==> src/rtl/lagd_fifo_push_sched.sv <==
// lagd_fifo_push_sched: round-robin push scheduler in front of one shared lagd_fifo_v3.
// Arbitrates NUM_REQ push requesters onto a single FIFO write port, sequences a
// one-cycle FIFO flush and stalls requesters while the FIFO is full or being flushed.
// Optional per-requester grant statistics are enabled with the macro
// LAGD_FIFO_PUSH_SCHED_STATS_EN (adds grant_cnt_o, 16-bit saturating counters).
module lagd_fifo_push_sched #(
  parameter  int NUM_REQ    = 4,
  parameter  int DATA_WIDTH = 32,
  localparam int IDX_W      = $clog2(NUM_REQ)
) (
  input  logic                          clk_i,
  input  logic                          rst_i,
  input  logic                          en_i,
  input  logic                          flush_req_i,
  input  logic [NUM_REQ-1:0]            req_valid_i,
  input  logic [NUM_REQ-1:0]            req_none_i,
  input  logic [NUM_REQ*DATA_WIDTH-1:0] req_data_i,
  output logic [NUM_REQ-1:0]            req_ready_o,
  input  logic                          fifo_full_i,
  output logic                          fifo_push_o,
  output logic                          fifo_push_none_o,
  output logic [DATA_WIDTH-1:0]         fifo_data_o,
  output logic                          fifo_flush_o,
  output logic [IDX_W-1:0]              grant_idx_o,
`ifdef LAGD_FIFO_PUSH_SCHED_STATS_EN
  output logic [NUM_REQ*16-1:0]         grant_cnt_o,
`endif
  output logic                          busy_o
);

  typedef enum logic [1:0] {ST_IDLE, ST_RUN, ST_FLUSH, ST_HOLD} state_e;

  state_e           state_q;
  logic [IDX_W-1:0] rr_ptr_q;
  logic [IDX_W-1:0] rr_ptr_d;
  logic [IDX_W-1:0] win_idx;
  logic             win_found;
  logic             grant;
  logic [DATA_WIDTH-1:0] data_arr [NUM_REQ];

  // Unpack the flat data bus into one word per requester.
  for (genvar gi = 0; gi < NUM_REQ; gi++) begin : g_unpack
    assign data_arr[gi] = req_data_i[gi*DATA_WIDTH +: DATA_WIDTH];
  end

  // Round-robin search: first valid requester starting at rr_ptr, wrapping at NUM_REQ-1.
  always_comb begin
    int cand;
    win_found = 1'b0;
    win_idx   = '0;
    cand      = 0;
    for (int i = 0; i < NUM_REQ; i++) begin
      cand = int'(rr_ptr_q) + i;
      if (cand >= NUM_REQ) cand = cand - NUM_REQ;
      if (!win_found && req_valid_i[cand[IDX_W-1:0]]) begin
        win_found = 1'b1;
        win_idx   = cand[IDX_W-1:0];
      end
    end
  end

  // Grants only in RUN with room in the FIFO; a flush request or reset in the
  // same cycle suppresses the grant so no word is pushed into a FIFO being cleared.
  assign grant = !rst_i && (state_q == ST_RUN) && en_i && !flush_req_i
                 && !fifo_full_i && win_found;

  assign rr_ptr_d = (win_idx == IDX_W'(NUM_REQ - 1)) ? '0 : win_idx + IDX_W'(1);

  for (genvar gi = 0; gi < NUM_REQ; gi++) begin : g_ready
    assign req_ready_o[gi] = grant && (win_idx == IDX_W'(gi));
  end

  assign fifo_push_o      = grant;
  assign fifo_push_none_o = grant && req_none_i[win_idx];
  assign fifo_data_o      = grant ? data_arr[win_idx] : '0;
  assign grant_idx_o      = grant ? win_idx : '0;
  // Outputs are held low during reset so a reset landing on FLUSH never pulses flush.
  assign fifo_flush_o     = !rst_i && (state_q == ST_FLUSH);
  assign busy_o           = !rst_i && ((state_q == ST_FLUSH) || (state_q == ST_HOLD));

  // Scheduler FSM and round-robin pointer.
  always_ff @(posedge clk_i) begin
    if (rst_i) begin
      state_q  <= ST_IDLE;
      rr_ptr_q <= '0;
    end else begin
      if (grant) rr_ptr_q <= rr_ptr_d;
      case (state_q)
        ST_IDLE:  if (flush_req_i) state_q <= ST_FLUSH;
                  else if (en_i)   state_q <= ST_RUN;
        ST_RUN:   if (flush_req_i) state_q <= ST_FLUSH;
                  else if (!en_i)  state_q <= ST_IDLE;
        ST_FLUSH: state_q <= ST_HOLD;
        ST_HOLD:  if (!flush_req_i) state_q <= en_i ? ST_RUN : ST_IDLE;
        default:  state_q <= ST_IDLE;
      endcase
    end
  end

`ifdef LAGD_FIFO_PUSH_SCHED_STATS_EN
  logic [15:0] cnt_q [NUM_REQ];

  for (genvar gi = 0; gi < NUM_REQ; gi++) begin : g_stats
    // Saturating grant counter, cleared together with the FIFO contents.
    always_ff @(posedge clk_i) begin
      if (rst_i || (state_q == ST_FLUSH)) begin
        cnt_q[gi] <= '0;
      end else if (req_ready_o[gi] && (cnt_q[gi] != 16'hFFFF)) begin
        cnt_q[gi] <= cnt_q[gi] + 16'd1;
      end
    end
    assign grant_cnt_o[gi*16 +: 16] = cnt_q[gi];
  end
`endif

endmodule

==> config.mk <==
export PLATFORM = ihp-sg13g2
export DESIGN_NAME = lagd_fifo_push_sched
export DESIGN_NICKNAME = d
export VERILOG_FILES = /design/src/rtl/lagd_fifo_push_sched.sv
export SDC_FILE = /design/constraint.sdc
export NUM_CORES = 1
export LEC_CHECK = 0
export BUFFER_PORTS_ARGS = -buffer_cell sg13g2_buf_1
export CAP_MARGIN = 10
export CORE_MARGIN = 25
export CORE_UTILIZATION = 32
export DETAILED_ROUTE_END_ITERATION = 12
export PLACE_DENSITY = 0.71
export SLEW_MARGIN = 20
export SYNTH_ARGS = -nofsm -noshare
export SYNTH_HDL_FRONTEND = slang
export SYNTH_SLANG_ARGS = --single-unit
==> constraint.sdc <==
create_clock -name clk_i -period 1.6 [get_ports clk_i]
set_input_delay 0.08 -clock clk_i [delete_from_list [all_inputs] [get_ports clk_i]]
set_output_delay 0.08 -clock clk_i [all_outputs]
set_load 0.02 [all_outputs]
==> metrics.txt, run 1 <==
Seq cells post-synth=4; share of cells above drive strength 1=13.1%; Core Area=7800 µm²; VDD IR max=5980 µV; Die W=140 µm; pwr dens=130 nW/µm²; ant diodes=0; I/O pins=183; static leakage=251 nW; Final Hold Fails=0; HP Class=in2reg; ANT nets after route=0; clock period minus worst slack=1.56 ns; Clk pin slew, worst setup/hold paths=0.03 ns; vias in the first global route=2051; multi-input logic area=1900 µm²; crit share post-route=97.5%; CP Launch Type=flop; Post-Synthesis Cells=191; ranking of synthesized cells by area=mux2_1 (47%), a22oi_1 (14%), buf_8 (10%); CTS tree=built; Port Buf Inserts=182; Setup crit end kind=output port; vias=1979; total gr overflow=0; Switching Share=25.4%; list of most frequent post-synthesis cells=mux2_1 (67), inv_1 (38), a22oi_1 (33); row count=23; fillers=468; Setup crit start=rr_ptr_q[1]; Final Slew Violations=0; FF+latch area=198 µm²; Starting Density=33.4%; worst-margin pin slew=0.178 ns; Logic pwr share=56.6%; crit path DAT=1.48 ns; placed insts=388; sequential share of the synthesized area=7.53%; synth warn=1; Cell Int Power=0.408 mW; Metal4 wire len=53 µm; first drt pass iteration count=4; worst rel slew slack=92.9%; gpl congestion=0.624; dpl hpwl=10.3 mm; Die Span Y=140 µm; first-pass GRT wire length=15.4 mm; worst r2r src=state_q[0]; Final Skew=0.00130 ns; cell taking the most area after synthesis=mux2_1; Unique masters post-synth=25; Max-Cap Viols=0; clock power share=17.2%; Metal2 Wirelength=6.62 mm; Hold Startpoint=flush_req_i; die area=19700 µm²; pin count of the biggest net entering global routing=9; tap cells=0; outcome=finished clean; GR Util All Layers=7.28%; wire length per cell=29.1 µm; power share of the sequential group=26.2%; final wirelength=11.6 mm; CP Class=reg2out; Area growth, synth to finish=62.2%; DR WL Metal3=4.91 mm; routed vias/inst=4.97; Clock Latency Late Sink=0.15 ns; clk sinks=4; f_max=641 MHz; CTS Buf Count=3; worst hold margin=0.118 ns; Residual DRC=0; ys flop type=dfrbpq_1; nets@finish=541; # H-tree levels=1; Psw=0.139 mW; max-fanout violation count=0; RSZ-0062 raised after global routing=true; CTS Buffer Depth=2; post-synth top area share=46.7%; clk root buf=buf_4; Initial DRC Count=119; initial antenna violation count=0; Critical Path RT=1.52 ns; Crit Path Max Fanout=8; Non-Filler Instances=398; mean post-synth cell area=13.6 µm²; Post-Syn Area=2600 µm²; CTS Hold Bufs=0; count leader, synth=mux2_1; final setup fails=0
## timing repair
item / CTS / global route
setup endpoints to repair: 31 / 32
setup buffers: 0 / 7
gates cloned: 0 / 0
pin swaps: 1 / 11
resized for setup: 7 / 45
## power groups by stage
stage	clock network, mW	logic, mW	registers (mW)
3_5_place_dp	0	0.273	0.144
2_1_floorplan	0	0.191	0.143
6_report	0.0943	0.309	0.143
3_3_place_gp	0	0.265	0.144
5_1_grt	0.103	0.335	0.144
4_1_cts	0.0954	0.278	0.144
## worst max-delay path, cell delays in order, from the launching register on
cell and delay [ns]:
dfrbpq_2 0.20, mux2_1 0.17, a221oi_1 0.20, buf_2 0.15, buf_8 0.10, buf_8 0.09, mux2_1 0.16, a22oi_1 0.10
inv_1 0.05, buf_2 0.10
## layout make-up
type	instances	area share (%)
multi-input combinational	132	44.9
timing repair buffer	216	43.6
inverter	39	5.07
sequential	4	4.68
clock buffer	3	1.03
tie	4	0.687
## metal layers
| metal | vias to the layer above | track usage (%) | share of wire [%] |
|---|---|---|---|
| Metal1 | 1089 | - | - |
| Metal2 | 872 | 18.4 | 57 |
| Metal3 | 18 | 11.5 | 42 |
| Metal4 | 0 | 0 | 0.46 |
| Metal5 | - | 0 | 0 |
## cells by family (layout without fill, tap and decap cells)
| group | after synthesis | in the layout | share of synthesized area [%] |
|---|---|---|---|
| AO/OA/AOI/OAI | 40 | 40 | 16.6 |
| other | 1 | 4 | 0.279 |
| AND/OR/NAND/NOR | 25 | 25 | 9.06 |
| flip-flops | 4 | 4 | 7.53 |
| buffers and inverters | 54 | 258 | 19.8 |
| multiplexers | 67 | 67 | 46.7 |
## worst paths after layout
kind	end	cells past startpoint	slack [ns]
min reg2reg	state_q[0]	2	0.32
min	state_q[1]	3	0.12
max	fifo_data_o[19]	9	0.04
max reg2reg	rr_ptr_q[1]	8	0.41
## through the flow
| step | utilization, % | instance area, µm² | TNS (ns) | worst slack [ns] | total power, mW |
|---|---|---|---|---|---|
| after detailed placement | 49.9 | 3890 | 0 | 0.0819 | 0.418 |
| after global placement | 49.9 | 3890 | 0 | 0.144 | 0.409 |
| after CTS | 50.7 | 3960 | 0 | 0.00291 | 0.517 |
| after floorplan | - | 2630 | 0 | 0.382 | 0.334 |
| after global routing | 54.1 | 4220 | -0.657 | -0.0519 | 0.581 |
| final | 54.1 | 4220 | 0 | 0.0395 | 0.547 |
## registers in the layout, summed over array words and instances, names as in the netlist
register and flops:
rr_ptr_q 2, state_q 2
## cell usage in the layout, fill, tap and decap left out, types with 2 or more instances in the layout
cell type / netlist / layout
nor2_1: 4 / 4
buf_2: 3 / 26
a22oi_1: 33 / 33
nand2b_1: 5 / 5
tiehi: 1 / 4
nor3_1: 2 / 2
mux2_1: 67 / 67
nor2b_1: 2 / 2
buf_1: 0 / 174
o21ai_1: 3 / 3
a221oi_1: 2 / 2
dfrbpq_1: 4 / 3
a21oi_1: 2 / 2
and2_1: 3 / 3
inv_1: 38 / 38
buf_4: 1 / 9
buf_8: 11 / 9
No activity file was read; power rests on OpenSTA's default activity.
==> run 2: changes to the inputs <==
- CORE_UTILIZATION: 32 -> 38
- PLACE_DENSITY: 0.71 -> 0.83
==> metrics.txt, run 2 (same netlist as run 1, synthesis figures left out) <==
GR Util All Layers=7.81%; CTS Buf Count=3; clk sinks=4; HP Class=in2reg; Port Buf Inserts=182; FF+latch area=198 µm²; worst rel slew slack=93.4%; outcome=finished clean; CTS Buffer Depth=2; Die Span Y=133 µm; final setup fails=0; first-pass GRT wire length=14.9 mm; setup TNS=0 ns; crit share post-route=95.7%; Hold Path End=state_q[1]; dpl hpwl=9.91 mm; multi-input logic area=1900 µm²; biggest regs=rr_ptr_q x2, state_q x2; Setup crit start=rr_ptr_q[1]; fin area=4230 µm²; wire length per cell=28.8 µm; Hold Startpoint=flush_req_i; Residual DRC=0; Core Area=6520 µm²; CP Launch Type=flop; Non-Filler Instances=400; row count=21; clock period minus worst slack=1.53 ns; Crit Path Max Fanout=8; fillers=382; vias=2002; leading cell types in the layout, fill and taps excluded=buf_1 (183), mux2_1 (67), inv_1 (38); worst-margin pin slew=0.166 ns; overall power=0.549 mW; pin count of the biggest net entering global routing=9; Slowest-stage cell, CP=dfrbpq_2; Die W=133 µm; I/O pins=183; ANT nets after route=0; CP Class=reg2out; initial antenna violation count=0; first drt pass iteration count=4; worst flop-to-flop path endpoint=rr_ptr_q[1]; Core Util, Final=64.9%; placed insts=388; pwr dens=130 nW/µm²; Worst Setup Slack, final=0.0686 ns; Final Hold Fails=0; CTS Hold Bufs=0; Final Skew=0.00348 ns; pre-CTS setup slack=0.0928 ns; f_max=653 MHz; Max-Cap Viols=0; worst hold path stage count=3; nets@finish=543; gpl congestion=0.643; Initial DRC Count=89; Setup crit end kind=output port; Final Slew Violations=0; total gr overflow=0; RSZ-0062 raised after global routing=true; max-fanout violation count=0; worst r2r src=rr_ptr_q[1]; worst path cell trace=mux2_1 > a221oi_1 > buf_4 > buf_1 > mux2_1 > a22oi_1 > inv_1 > buf_8; Clock Latency Late Sink=0.16 ns; Worst Reg-to-Reg Cells=6; static leakage=167 nW; crit path DAT=1.45 ns; final wirelength=11.5 mm; vias in the first global route=1935; Clk pin slew, worst setup/hold paths=0.03 ns; # H-tree levels=1; worst hold margin=0.112 ns; tap cells=0; share of cells above drive strength 1=11.3%; routed vias/inst=5.01; ant diodes=0; clk root buf=buf_4; CTS tree=built; WP buf/inv=4; Post-DP Area=3900 µm²; VDD IR max=1810 µV; Critical Path RT=1.52 ns; Area growth, synth to finish=62.5%; CP dominant cell by count=mux2_1; Largest stage delay, worst path=0.20 ns; Starting Density=40.0%; reg2reg setup slack=0.43 ns; die area=17600 µm²; most common cell after layout, fill and taps aside=buf_1; critical path's top delay family=buffers and inverters
==> run 2: final cells by class <==
type                            count  area share (%)
Multi-Input combinational cell    132            44.8
Clock buffer                        3            1.03
Inverter                           39            5.06
Tie cell                            4           0.686
Timing Repair Buffer              218            43.7
Sequential cell                     4            4.67
==> run 2: power by group <==
part | internal [mW] | switching, mW | total, mW
sequential | 0.141 | 0.00305 | 0.144
clock | 0.0680 | 0.0278 | 0.0959
combinational | 0.200 | 0.110 | 0.310
total | 0.409 | 0.141 | 0.549
==> run 2: how the worst max path moves through the flow <==
stage          depth (start not counted)              end  slack [ns]
2_1_floorplan                          6   req_ready_o[3]        0.38
3_3_place_gp                           8  fifo_data_o[21]        0.13
3_5_place_dp                           8  fifo_data_o[20]        0.09
4_1_cts                               10  fifo_data_o[18]       0.004
5_1_grt                                8  fifo_data_o[21]       -0.04
6_report                               8   fifo_data_o[6]        0.07
==> run 2: layer usage <==
layer   vias up  routed length (µm)  global-route usage [%]
Metal4        2                 204                       0
Metal2      862                6440                    19.7
Metal1     1095                   -                       -
Metal5        -                   6                       0
Metal3       43                4860                    12.4
==> run 2: what timing repair did <==
| action | CTS | global route |
|---|---|---|
| setup buffers | 5 | 4 |
| pin swaps | 1 | 2 |
| gates resized for setup | 6 | 33 |
| hold endpoints to repair | 0 | 0 |
| setup endpoints to repair | 20 | 31 |
==> run 2: worst min-delay path: cells and delay by family <==
family	cells	cell delay, ns
AOI/OAI and AO/OA	1	0.04
buffers and inverters	1	0.07
and+or+nand+nor	1	0.04
==> run 3: changes to the inputs <==
- GPL_TIMING_DRIVEN: unset -> 0
- TNS_END_PERCENT: unset -> 30
==> metrics.txt, run 3 (same netlist as run 1, synthesis figures left out) <==
Final Hold Fails=0; Residual DRC=0; Port Buf Inserts=182; clk root buf=buf_4; # H-tree levels=1; Hold Startpoint=flush_req_i; wire length per cell=30.5 µm; Crit Path Max Fanout=8; ANT nets after route=0; final setup fails=0; CP Class=reg2out; reg2reg setup slack=0.38 ns; nets@finish=542; CTS Hold Bufs=0; HP Class=in2reg; Switching Share=25.6%; Core Area=6520 µm²; crit share post-route=98.7%; VDD IR max=2580 µV; worst-margin pin slew=0.217 ns; Final Skew=0.00188 ns; pwr dens=131 nW/µm²; clk sinks=4; power share of the sequential group=24.7%; f_max=633 MHz; die area=17600 µm²; row count=21; ant diodes=0; Die W=133 µm; worst r2r src=rr_ptr_q[1]; CTS Buf Count=3; static leakage=162 nW; routed vias/inst=5.07; Initial DRC Count=107; Post-DP Area=4040 µm²; final wirelength=12.2 mm; Area growth, synth to finish=71.8%; Starting Density=40.0%; GR Util All Layers=8.70%; pin count of the biggest net entering global routing=9; Cell Int Power=0.436 mW; Logic pwr share=58.9%; biggest regs=rr_ptr_q x2, state_q x2; Final Slew Violations=0; Psw=0.150 mW; initial antenna violation count=0; Max-Cap Viols=0; tap cells=0; fin area=4470 µm²; Slowest-stage cell, CP=a221oi_1; most common cell after layout, fill and taps aside=buf_1; worst rel slew slack=91.4%; Worst Reg-to-Reg Cells=7; leading cell types in the layout, fill and taps excluded=buf_1 (156), mux2_1 (67), inv_1 (38); dpl hpwl=10.8 mm; clock period minus worst slack=1.58 ns; Die Span Y=133 µm; first-pass GRT wire length=16.5 mm; RSZ-0062 raised after global routing=true; vias in the first global route=2062; worst hold margin=0.117 ns; Largest stage delay, worst path=0.23 ns; max-fanout violation count=0; Hold Path End=state_q[1]; vias=2023; Clk pin slew, worst setup/hold paths=0.03 ns; CP dominant cell by count=buf_8; worst hold path stage count=3; worst path cell trace=mux2_1 > a221oi_1 > buf_8 > buf_8 > buf_16 > mux2_1 > a22oi_1 > inv_1 > buf_8; clock power share=16.4%; gpl congestion=0.637; outcome=finished clean; CTS Buffer Depth=2; Critical Path RT=1.52 ns; overall power=0.586 mW; total gr overflow=0; crit path DAT=1.50 ns; fillers=365; CTS tree=built; worst flop-to-flop path endpoint=rr_ptr_q[1]; Setup crit end kind=output port; I/O pins=183; Clock Latency Late Sink=0.16 ns; share of cells above drive strength 1=18.0%; first drt pass iteration count=4; CP Launch Type=flop
run 3: cell count changes in the layout (fill, tap and decap cells not counted):
cell / change
buf_1: -27
buf_8: +15
buf_2: +14
buf_4: -3
dfrbpq_1: -1
dfrbpq_2: +1
run 3: power by group through the flow:
| stage | clock [mW] | sequential, mW | combinational, mW |
|---|---|---|---|
| after floorplan | 0 | 0.143 | 0.191 |
| after global placement | 0 | 0.144 | 0.284 |
| after detailed placement | 0 | 0.144 | 0.300 |
| after CTS | 0.0976 | 0.144 | 0.318 |
| after global routing | 0.100 | 0.145 | 0.370 |
| final | 0.0961 | 0.144 | 0.345 |
run 3: what timing repair did:
item,in CTS,in global routing
pin swaps,2,14
gates resized for setup,36,36
endpoints found under the setup margin,36,35
setup buffers,2,5
run 3: layer usage:
metal,up-vias,GRT usage (%),wire length (µm)
Metal5,-,0,0
Metal4,0,0,267
Metal3,44,13.1,5180
Metal1,1091,-,-
Metal2,888,22.8,6740
run 3: layout make-up:
type                       count  area, µm²  share of cell area (%)
clock buffer                   3       43.5                   0.973
inverter                      39        214                    4.79
sequential                     4        200                    4.46
buffer                        15        323                    7.22
tie                            4       29.0                   0.649
timing repair buffer         202       1770                    39.5
multi-input combinational    132       1900                    42.4
run 3: through the flow:
stage | std cells | TNS, ns | setup WS, ns | utilization, %
floorplan | 194 | 0 | 0.382 | -
global placement | 376 | 0 | 0.235 | 60.6
detailed placement | 389 | -0.619 | -0.0535 | 62.0
CTS | 394 | 0 | 0.0000345 | 64.8
global route | 399 | -1.09 | -0.0706 | 68.7
finish | 399 | 0 | 0.0211 | 68.7
run 3: worst max-delay path by stage:
stage	startpoint	to	slack [ns]	cells after the start
2_1_floorplan	rr_ptr_q[1]	req_ready_o[3]	0.38	6
3_3_place_gp	rr_ptr_q[1]	fifo_data_o[1]	0.24	8
3_5_place_dp	rr_ptr_q[1]	fifo_data_o[10]	-0.05	9
4_1_cts	rr_ptr_q[1]	fifo_data_o[1]	0.00003	9
5_1_grt	rr_ptr_q[1]	fifo_data_o[10]	-0.07	9
6_report	rr_ptr_q[1]	fifo_data_o[10]	0.02	9
run 3: worst max-delay path: cells and delay by family, from the launching register on:
family                 cells  cell delay, ns
flip-flops                 1            0.21
multiplexers               2            0.32
AO/OA/AOI/OAI              2            0.34
buffers and inverters      5            0.47
